### config.mk
export PLATFORM = asap7
export DESIGN_NAME = fsk_zc_demod
export DESIGN_NICKNAME = d
export VERILOG_FILES = /design/src/rtl/fsk_zc_demod_pkg.sv /design/src/rtl/fsk_zc_slicer.sv /design/src/rtl/fsk_zc_demod.sv
export SDC_FILE = /design/constraint.sdc
export NUM_CORES = 1
export LEC_CHECK = 0
export BUFFER_PORTS_ARGS = -buffer_cell BUFx2_ASAP7_75t_R
export CORE_UTILIZATION = 50
export CORNER = BC
export DETAILED_ROUTE_END_ITERATION = 12
export PLACE_DENSITY_LB_ADDON = 0.25
export SKIP_LAST_GASP = 1
export SLEW_MARGIN = 20
export SYNTH_ARGS = -nofsm -noshare
export SYNTH_HDL_FRONTEND = slang
export SYNTH_HIERARCHICAL = 1
export SYNTH_MINIMUM_KEEP_SIZE = 0
export SYNTH_SLANG_ARGS = --single-unit
### constraint.sdc
# times in ps, capacitances in fF
create_clock -name sys_clk -period 260 [get_ports sys_clk]
set_clock_uncertainty 20 [all_clocks]
set_input_delay 0 -clock sys_clk [delete_from_list [all_inputs] [get_ports sys_clk]]
set_output_delay 0 -clock sys_clk [all_outputs]
set_load 5 [all_outputs]
### src/rtl/fsk_zc_demod_pkg.sv
// Shared tone encoding and default rate parameters for the FSK modulator/demodulator pair.
package fsk_zc_demod_pkg;

  localparam logic TONE0 = 1'b0;
  localparam logic TONE1 = 1'b1;

  // 20 kbaud at 50 MHz; tones at 100/200 kHz give half-periods of 250/125 cycles
  localparam int SPS_DEF    = 2500;
  localparam int THRESH_DEF = 188;

endpackage

### src/rtl/fsk_zc_slicer.sv
// Input register plus hysteresis sign slicer; pulses zc on the cycle the sign state flips.
module fsk_zc_slicer #(
  parameter int DATA_W = 16,
  parameter int HYST   = 256
) (
  input  logic              sys_clk,
  input  logic              sys_rst_n,
  input  logic [DATA_W-1:0] fir_out,
  output logic              zc
);

  localparam logic signed [DATA_W:0] HYST_P = (DATA_W+1)'(HYST);
  localparam logic signed [DATA_W:0] HYST_N = -HYST_P;

  logic signed [DATA_W-1:0] x_r;
  logic signed [DATA_W:0]   x_ext;
  logic                     sign_q;
  logic                     sign_next;

  assign x_ext = {x_r[DATA_W-1], x_r};

  always_comb begin
    sign_next = sign_q;
    if (x_ext > HYST_P)
      sign_next = 1'b1;
    else if (x_ext < HYST_N)
      sign_next = 1'b0;
  end

  always_ff @(posedge sys_clk or negedge sys_rst_n) begin
    if (!sys_rst_n) begin
      x_r    <= '0;
      sign_q <= 1'b0;
      zc     <= 1'b0;
    end else begin
      x_r    <= $signed(fir_out);
      sign_q <= sign_next;
      zc     <= (sign_next != sign_q);
    end
  end

endmodule

### src/rtl/fsk_zc_demod.sv
// Zero-crossing FSK demodulator: half-period measurement, tone slicing, symbol timing
// recovery and lock detection on top of the hysteresis slicer.
module fsk_zc_demod
  import fsk_zc_demod_pkg::*;
#(
  parameter int DATA_W    = 16,
  parameter int HYST      = 256,
  parameter int CNT_W     = 12,
  parameter int THRESH    = THRESH_DEF,
  parameter int SPS       = SPS_DEF,
  parameter int LOCK_SYMS = 8
) (
  input  logic              sys_clk,
  input  logic              sys_rst_n,
  input  logic [DATA_W-1:0] fir_out,
  output logic              bit_out,
  output logic              bit_valid,
  output logic [CNT_W-1:0]  half_period,
  output logic              carrier_ok,
  output logic              sync_lock
);

  localparam int SYM_W  = $clog2(SPS);
  localparam int LOCK_W = $clog2(LOCK_SYMS + 1);

  localparam logic [CNT_W-1:0]  CNT_MAX  = {CNT_W{1'b1}};
  localparam logic [CNT_W:0]    THRESH_C = (CNT_W+1)'(THRESH);
  localparam logic [SYM_W-1:0]  SYM_MID  = SYM_W'(SPS / 2);
  localparam logic [SYM_W-1:0]  SYM_LAST = SYM_W'(SPS - 1);
  localparam logic [LOCK_W-1:0] LOCK_MAX = LOCK_W'(LOCK_SYMS);

  logic              zc;
  logic [CNT_W-1:0]  count;
  logic [CNT_W:0]    meas;
  logic [CNT_W-1:0]  meas_sat;
  logic              meas_ok;
  logic              tone;
  logic              tone_dec;
  logic              tone_next;
  logic              tone_chg;
  logic              strobe;
  logic [SYM_W-1:0]  sym_cnt;
  logic [LOCK_W-1:0] lock_cnt;

  fsk_zc_slicer #(
    .DATA_W (DATA_W),
    .HYST   (HYST)
  ) u_slicer (
    .sys_clk   (sys_clk),
    .sys_rst_n (sys_rst_n),
    .fir_out   (fir_out),
    .zc        (zc)
  );

  assign meas     = {1'b0, count} + (CNT_W+1)'(1);
  assign meas_sat = meas[CNT_W] ? CNT_MAX : meas[CNT_W-1:0];
  assign tone_dec = (meas < THRESH_C) ? TONE1 : TONE0;

  // meas_ok gates out the partial interval that precedes the first crossing
  always_comb begin
    tone_next = tone;
    if (zc && meas_ok)
      tone_next = tone_dec;
  end

  assign tone_chg = (tone_next != tone);
  assign strobe   = !tone_chg && (sym_cnt == SYM_MID) && carrier_ok;

  always_ff @(posedge sys_clk or negedge sys_rst_n) begin
    if (!sys_rst_n) begin
      count       <= '0;
      half_period <= '0;
      carrier_ok  <= 1'b0;
      meas_ok     <= 1'b0;
      tone        <= TONE0;
    end else begin
      tone <= tone_next;
      if (zc) begin
        half_period <= meas_sat;
        count       <= '0;
        carrier_ok  <= 1'b1;
        meas_ok     <= 1'b1;
      end else if (count == CNT_MAX) begin
        carrier_ok <= 1'b0;
        meas_ok    <= 1'b0;
      end else begin
        count <= count + 1'b1;
      end
    end
  end

  // A tone change realigns the symbol grid, so the next decision lands mid-symbol
  always_ff @(posedge sys_clk or negedge sys_rst_n) begin
    if (!sys_rst_n) begin
      sym_cnt   <= '0;
      bit_valid <= 1'b0;
      bit_out   <= 1'b0;
    end else begin
      if (tone_chg || sym_cnt == SYM_LAST)
        sym_cnt <= '0;
      else
        sym_cnt <= sym_cnt + 1'b1;
      bit_valid <= strobe;
      if (strobe)
        bit_out <= tone;
    end
  end

  always_ff @(posedge sys_clk or negedge sys_rst_n) begin
    if (!sys_rst_n) begin
      lock_cnt  <= '0;
      sync_lock <= 1'b0;
    end else if (!carrier_ok) begin
      lock_cnt  <= '0;
      sync_lock <= 1'b0;
    end else if (strobe && lock_cnt != LOCK_MAX) begin
      lock_cnt  <= lock_cnt + 1'b1;
      sync_lock <= ((lock_cnt + 1'b1) == LOCK_MAX);
    end
  end

endmodule

# == After elaboration in Yosys (flattened, before gate mapping) ==
# Cells that the tools add are included.
# classes
add_sub_neg,4
magnitude_cmp,3
n_eq_ne,9
n_mux,14
n_reduce_logical,7
# op_table
operator,count
$mux W12,4
$add A12 B1 Y12 const B,2
$eq A12 B12 Y1 const B,2
$gt A16 B10 Y1 const B,1
$lt A16 B9 Y1 const B,1
$add A12 B1 Y13 const B,1
$lt A13 B8 Y1 const B,1
$eq A12 B11 Y1 const B,1
$mux W1,8
$mux W4,2
$add A4 B1 Y4 const B,1
$eq A4 B4 Y1 const B,1
$logic_and A1 B1 Y1,4
$ne A2 B1 Y1 const B,2
$ne A4 B4 Y1 const B,1
$ne A1 B1 Y1,2
$reduce_bool A2 Y1,1
$logic_not A1 Y1,1
$logic_or A1 B1 Y1,1
# totals
reg_bits,63
inputBits,18
output_inout_bits,16
elab_cells,49

# == Longest topological paths before layout ==
# Gate-level depths: netlist (run 1).
# depth
word_depth,11
ltp_mapped,8
depth_no_buf,7

# == By module ==
# Netlist (run 1), hierarchy kept.
# modules_own_cells
mod,n_inst,cells_each,area_each_um2,seq_area_each_um2
fsk_zc_demod,1,223,33.097,17.059
fsk_zc_slicer,1,37,8.821,6.823

# == Worst setup path after synthesis (run 1) ==
# OpenSTA, ideal clock, no wires.
# synth_path
path_kind,register -> register
from,reg count[0]
to,reg half_period[3]
setup_time_ps,14.7
arrival_time_ps,212.9
required_time_ps,225.3
path_slack_ps,12.4
path_stages_with_launch,8
n_path_buf,1
synth_period_minus_slack_ps,247.6
path_cell_list,DFFASRHQNx1 -> OR5x1 -> OR4x2 -> OR2x2 -> BUFx6f -> AND2x2 -> NAND2x1 -> OA21x2
# synth_between
elab_chain_len,2
# synth_rtl
element,line,text
"start, declared",fsk_zc_demod.sv:33,logic [CNT_W-1:0] count;
"start signal, assigned",fsk_zc_demod.sv:87,count <= count + 1'b1;
$add A12 B1 Y13,fsk_zc_demod.sv:55,"assign meas = {1'b0, count} + (CNT_W+1)'(1);"
$mux W12,fsk_zc_demod.sv:56,assign meas_sat = meas[CNT_W] ? CNT_MAX : meas[CNT_W-1:0];
"end signal, assigned",fsk_zc_demod.sv:79,half_period <= meas_sat;
"end, declared",fsk_zc_demod.sv:18,"output logic [CNT_W-1:0] half_period,"
# Every way passes these cells.
# A chain may end at the register's enable or synchronous reset.

# == Worst setup path after layout (run 1) ==
# Ends and elaborated chain as after synthesis.

==> qor.yml, run 1 <==
status: "finished, violations left"
violations: "hold timing"
finalCriticalPeriod_ps: 253.8
core_um2: 81.31
p_leak_nw: 27.12
cp-startpoint: "count[0]"
wl_m3_um: 468
synth_compound_area_share_pct: 13.46
setup_viol: 0
dr_total_vias: 3204
ios: 34
die_h_um: 11.16
slowest_stage: "DFFASRHQNx1"
gp_congestion: 0.5482
grt_pass1_wl_mm: 1.454
synth_simple_gate_area_share_pct: 20.77
drc_errors: 0
critPathKind: "flip-flop to flip-flop"
hold_viol: 5
r2r_slack_ps: 6
fin_setup_tns_ps: 0
cts_setup_buffers: 0
synth_comb_area_leader: "simple AND/OR/NAND/NOR gates"
synthCells: 260
synth_xor_xnor_area_share_pct: 3.096
max_freq_mhz: 3941
dieArea_um2: 124.5
port_buffers: 33
power_mw: 0.7608
worstMarginPinSlew_ps: 225.9
via_per_inst: 5.944
hold_class: "input pin to asynchronous set/reset pin"
antenna_cells: 0
wl_m2_um: 301
ir_drop_v: 0.003734
clockBufferDepth: 2
wl_m4_um: 82
hpwl_um: 444.7
routed_wl_um: 878
path_clk_slew_ps: 29
drt_first_pass_iters: 4
worst_setup_path_start_kind: "flip-flop"
cts_sinks: 63
period_share_pct: 97.61
floorplan.rows: 33
syn_area_um2: 41.92
final_cells: 539
cap_violations: 0
grt_max_degree: 64
clock_tree.root_cell: "BUFx2"
grt_pass1_vias: 3070
drt_iter0_drc: 144
crit_path_max_fanout: 10
crit_chain: "OR5x1 -> OR4x2 -> OR2x2 -> AND2x2 -> NAND2x1 -> OA21x2"
worst_ep_required_time_ps: 273
critPathCaptureType: "flip-flop"
synth-main-ff-cell: "DFFASRHQNx1"
max_stage_delay_ps: 58
nets: 486
dr.max_layer_used: "M5"
synthArstFlopShare_pct: 100.0
rr_startpoint: "count[0]"
slew-limit-headroom_pct: 29.39
initial_core_util_pct: 51.55
place_ws_ps: 14.17
worst_slack_ps: 6.226
htreeDepth: 3
die_w_um: 11.16
drive_above_1_share_pct: 45.03
grt_usage_pct: 9.319
yosysSeqAreaShare_pct: 56.97
numCtsBuffers: 9
cts_tree: "done"
place_inst: 419
p_per_area_nw_per_um2: 13140
synth_seq_cells: 63
syn_to_final_growth_pct: 38.09
timing.hold.ws_ps: -2.441
wire_per_inst_um: 1.629
postPlaceCellArea_um2: 48.73
grt_overflow: 0
clk_latency_ps: 47
ant_nets: 0
final_util_pct: 71.19
avgSynthCellArea_um2: 0.1612
synthAdderAreaFrac_pct: 0
ys_types: 29
final_max_slew_viol_count: 0
crit_arrival_ps: 267
yosysWarnings: 33
final_area_um2: 57.88
rsz0062_at_grt: "false"
==> layout by cell type, fill, tap and decap left out, types with 2 or more instances in the layout <==
| master | instances |
|---|---|
| OR5x1 | 2 |
| AO21x1 | 9 |
| OR3x4 | 2 |
| AOI21x1 | 7 |
| AO211x2 | 2 |
| BUFx2 | 146 |
| OR2x2 | 4 |
| INVx1 | 33 |
| TIEHIx1 | 63 |
| OA21x2 | 22 |
| AND3x1 | 18 |
| OA211x2 | 2 |
| NOR2x1 | 14 |
| AND4x1 | 8 |
| BUFx12 | 2 |
| INVx5 | 2 |
| XNOR2x2 | 7 |
| DFFASRHQNx1 | 63 |
| AND2x2 | 10 |
| OAI21x1 | 6 |
| BUFx3 | 7 |
| INVx4 | 2 |
| OR4x1 | 4 |
| OR3x1 | 11 |
| NAND2x1 | 19 |
==> power by group <==
part / internal, mW / leakage [nW] / switching (mW)
Combinational: 0.0911 / 19.0 / 0.0963
Clock: 0.112 / 1.19 / 0.153
Sequential: 0.289 / 6.91 / 0.0202
==> flip-flops by register name, indices dropped and copies added, names as in the netlist, 4 cells and up <==
| register | cells |
|---|---|
| u_slicer/x_r | 16 |
| count | 12 |
| half_period | 12 |
| sym_cnt | 12 |
| lock_cnt | 4 |
==> what timing repair did <==
item | CTS | global route
hold buffers | 101 | 3
resized for setup | 0 | 0
endpoints found under the hold margin | 79 | 3
setup endpoints to repair | 0 | 0
==> area by class of cell <==
| cell class | instances | area (um^2) |
|---|---|---|
| fillers | 354 | 23.43 |
| clock inverters | 5 | 0.4520 |
| tie cells | 63 | 2.756 |
| repair buffers | 144 | 10.60 |
| inverters | 34 | 1.502 |
| clock buffers | 11 | 1.123 |
| well taps | 66 | 1.925 |
| multi-input cells | 153 | 15.64 |
| flip-flops and latches | 63 | 23.88 |
==> per-layer routing <==
metal	up-vias	track usage, %
M1	1214	-
M2	1749	19.45
M3	212	19.89
M4	29	2.972
M5	0	3.121
M6	0	0
M7	-	0
==> synthesized netlist by cell type (all sizes together) (2+ instances only) <==
master	number	area [um^2]
DFFASRHQN	63	23.88
OR4	5	0.5249
OA21	22	2.245
AO211	2	0.4666
OR3	14	1.327
OR2	4	0.3499
AND4	8	0.8165
NAND2	19	1.662
TIEHI	2	0.08748
OR5	2	0.2333
OAI21	6	0.6998
AO21	9	0.7873
BUF	8	0.8019
INV	34	1.502
AND3	18	1.575
AOI21	7	0.8165
NOR2	14	1.225
OA211	2	0.2333
AND2	10	0.8748
XNOR2	8	1.298
==> worst paths after layout <==
kind                            cells past startpoint         endpoint
worst max-delay path                                6   half_period[3]
worst min-delay path                                4         count[5]
worst max register to register                      6   half_period[3]
worst min register to register                      1      lock_cnt[0]
max in group asynchronous                           4   half_period[3]
min in group sys_clk                                7  u_slicer/x_r[2]
==> cell families (layout without fill, tap and decap cells) <==
logic type | Yosys count | in the layout
AND/OR/NAND/NOR | 95 | 95
flip-flops | 63 | 63
AO/OA/AOI/OAI | 50 | 50
buffers and inverters | 42 | 194
XOR/XNOR | 8 | 8
other | 2 | 63
==> critical path: cells and delay by family, from the launching register on <==
family / cells / cell delay, ps
compound gates: 1 / 18
simple gates: 5 / 143
flops: 1 / 58
Note: power is estimated with default switching activity, not from simulation.
==> run 2: changes to the inputs <==
==> constraint.sdc (replaced) <==
# times in ps, capacitances in fF
create_clock -name sys_clk -period 220 [get_ports sys_clk]
set_clock_uncertainty 20 [all_clocks]
set_input_delay 0 -clock sys_clk [delete_from_list [all_inputs] [get_ports sys_clk]]
set_output_delay 0 -clock sys_clk [all_outputs]
set_load 5 [all_outputs]
==> qor.yml, run 2 (synthesized netlist as in run 1, its figures left out) <==
crit_family: "simple AND/OR/NAND/NOR gates"
hold_class: "input pin to flip-flop"
drive_above_1_share_pct: 49.71
power_mw: 0.9587
port_buffers: 33
grt_max_degree: 64
grt_pass1_vias: 3218
gp_congestion: 0.5533
clock_tree.root_cell: "BUFx2"
worst_setup_path_start_kind: "flip-flop"
drt_first_pass_iters: 3
antenna_cells: 0
nets: 526
hpwl_um: 462.2
max_freq_mhz: 4277
final_area_um2: 62.02
htreeDepth: 3
setup_viol: 22
crit_arrival_ps: 248
cp-startpoint: "count[3]"
final_common_cell: "BUFx2"
largest_register_ffs: 16
syn_to_final_growth_pct: 47.97
cts_tree: "done"
r2r_slack_ps: -14
multiInputGateArea_um2: 15.89
critPathBufInv: 0
worst_slack_ps: -13.82
routed_wl_um: 982
die_w_um: 11.16
dieArea_um2: 124.5
cts_sinks: 63
floorplan.rows: 33
fillers: 336
rsz0062_at_grt: "true"
min_from: "fir_out[10]"
cpMostUsedCell: "OA21x2"
worstMarginPinSlew_ps: 212.2
period_share_pct: 106.3
status: "finished, violations left"
dr_total_vias: 3498
finalCriticalPeriod_ps: 233.8
slowest_stage: "DFFASRHQNx1"
clk_latency_ps: 47
final_cell_mix: "144 x BUFx2, 63 x DFFASRHQNx1, 63 x TIEHIx1, 46 x BUFx3, 33 x INVx1"
max_stage_delay_ps: 51
grt_pass1_wl_mm: 1.552
final_max_slew_viol_count: 0
numCtsBuffers: 9
rr_startpoint: "count[3]"
drc_errors: 0
wire_per_inst_um: 1.696
postPlaceCellArea_um2: 52.01
path_clk_slew_ps: 28
die_h_um: 11.16
grt_usage_pct: 10.00
via_per_inst: 6.041
max_flop_register: "u_slicer/x_r"
hold_viol: 0
ir_drop_v: 0.004431
initial_core_util_pct: 51.55
critPathCaptureType: "flip-flop"
ios: 34
crit_path_max_fanout: 4
ant_nets: 0
clockBufferDepth: 2
drt_iter0_drc: 77
slew-limit-headroom_pct: 33.69
violations: "setup timing"
final_util_pct: 76.28
p_leak_nw: 33.66
grt_overflow: 0
crit_chain: "OR5x1 -> OR4x2 -> OR3x2 -> OA21x2 -> NAND2x1 -> OA21x2"
critPathKind: "flip-flop to flip-flop"
p_per_area_nw_per_um2: 15460
cap_violations: 0
core_um2: 81.31
timing.hold.ws_ps: 2.096
register_area_um2: 23.88
worst_ep_required_time_ps: 234
fin_setup_tns_ps: -182.3
==> run 2: cell count changes in the layout (fill, tap and decap cells not counted), moves of 2 or more <==
cell / delta
BUFx6f: +3
BUFx3: +39
AND2x2: -3
INVx4: -2
AND2x4: +3
INVx5: +2
BUFx2: -2
==> run 2: worst paths after layout <==
kind                                    endpoint  cells past startpoint
min in group asynchronous         half_period[2]                      5
worst min-delay path            u_slicer/x_r[10]                      7
worst max register to register   half_period[11]                      6
worst min register to register       lock_cnt[0]                      1
worst max-delay path             half_period[11]                      6
max in group asynchronous             sym_cnt[1]                      5
==> run 2: cell type report <==
type                       instances  share of cell area [%]
sequential                        63                   38.50
multi-input combinational        153                   25.62
timing repair buffer             184                   23.06
tie                               63                   4.443
tap                               66                   3.103
inverter                          34                   2.421
clock buffer                      12                   2.186
clock inverter                     4                  0.6582
==> run 2: metal layers <==
layer  share of wire, %  GRT usage [%]  vias to the layer above  wire length (um)
M3                   54          22.02                      264               534
M1                    -              -                     1293                 -
M6                    0              0                        2                 0
M2                   32          20.14                     1907               315
M7                 0.41         0.4274                        -                 4
M5                  2.6          2.680                        2                26
M4                   10          3.462                       30               100
==> run 2: report_power, final <==
group / leakage, nW / total [mW] / switching [mW] / internal (mW)
combinational: 25.3 / 0.255 / 0.126 / 0.130
sequential: 6.91 / 0.361 / 0.0199 / 0.341
clock: 1.40 / 0.342 / 0.180 / 0.162
total: 33.7 / 0.959 / 0.325 / 0.633
==> run 2: worst reg2reg max path: cells and delay by family (launching register included) <==
family,cells,stage delay (ps)
flip-flops,1,51
AO/OA/AOI/OAI,2,38
AND/OR/NAND/NOR,4,112
==> run 2: stage by stage <==
| stage | setup WS (ps) | cells |
|---|---|---|
| final | -13.82 | 579 |
| after global routing | -15.95 | 579 |
| after CTS | -8.666 | 574 |
| after detailed placement | -6.943 | 453 |
| after global placement | -5.160 | 453 |
| after floorplan | -24.69 | 321 |
==> run 2: what timing repair did <==
item	4_1_cts	5_1_grt
endpoints found under the setup margin	25	34
pin swaps	11	5
hold buffers	101	1
resized for setup	2	0
hold endpoints to repair	79	1
setup buffers	4	4
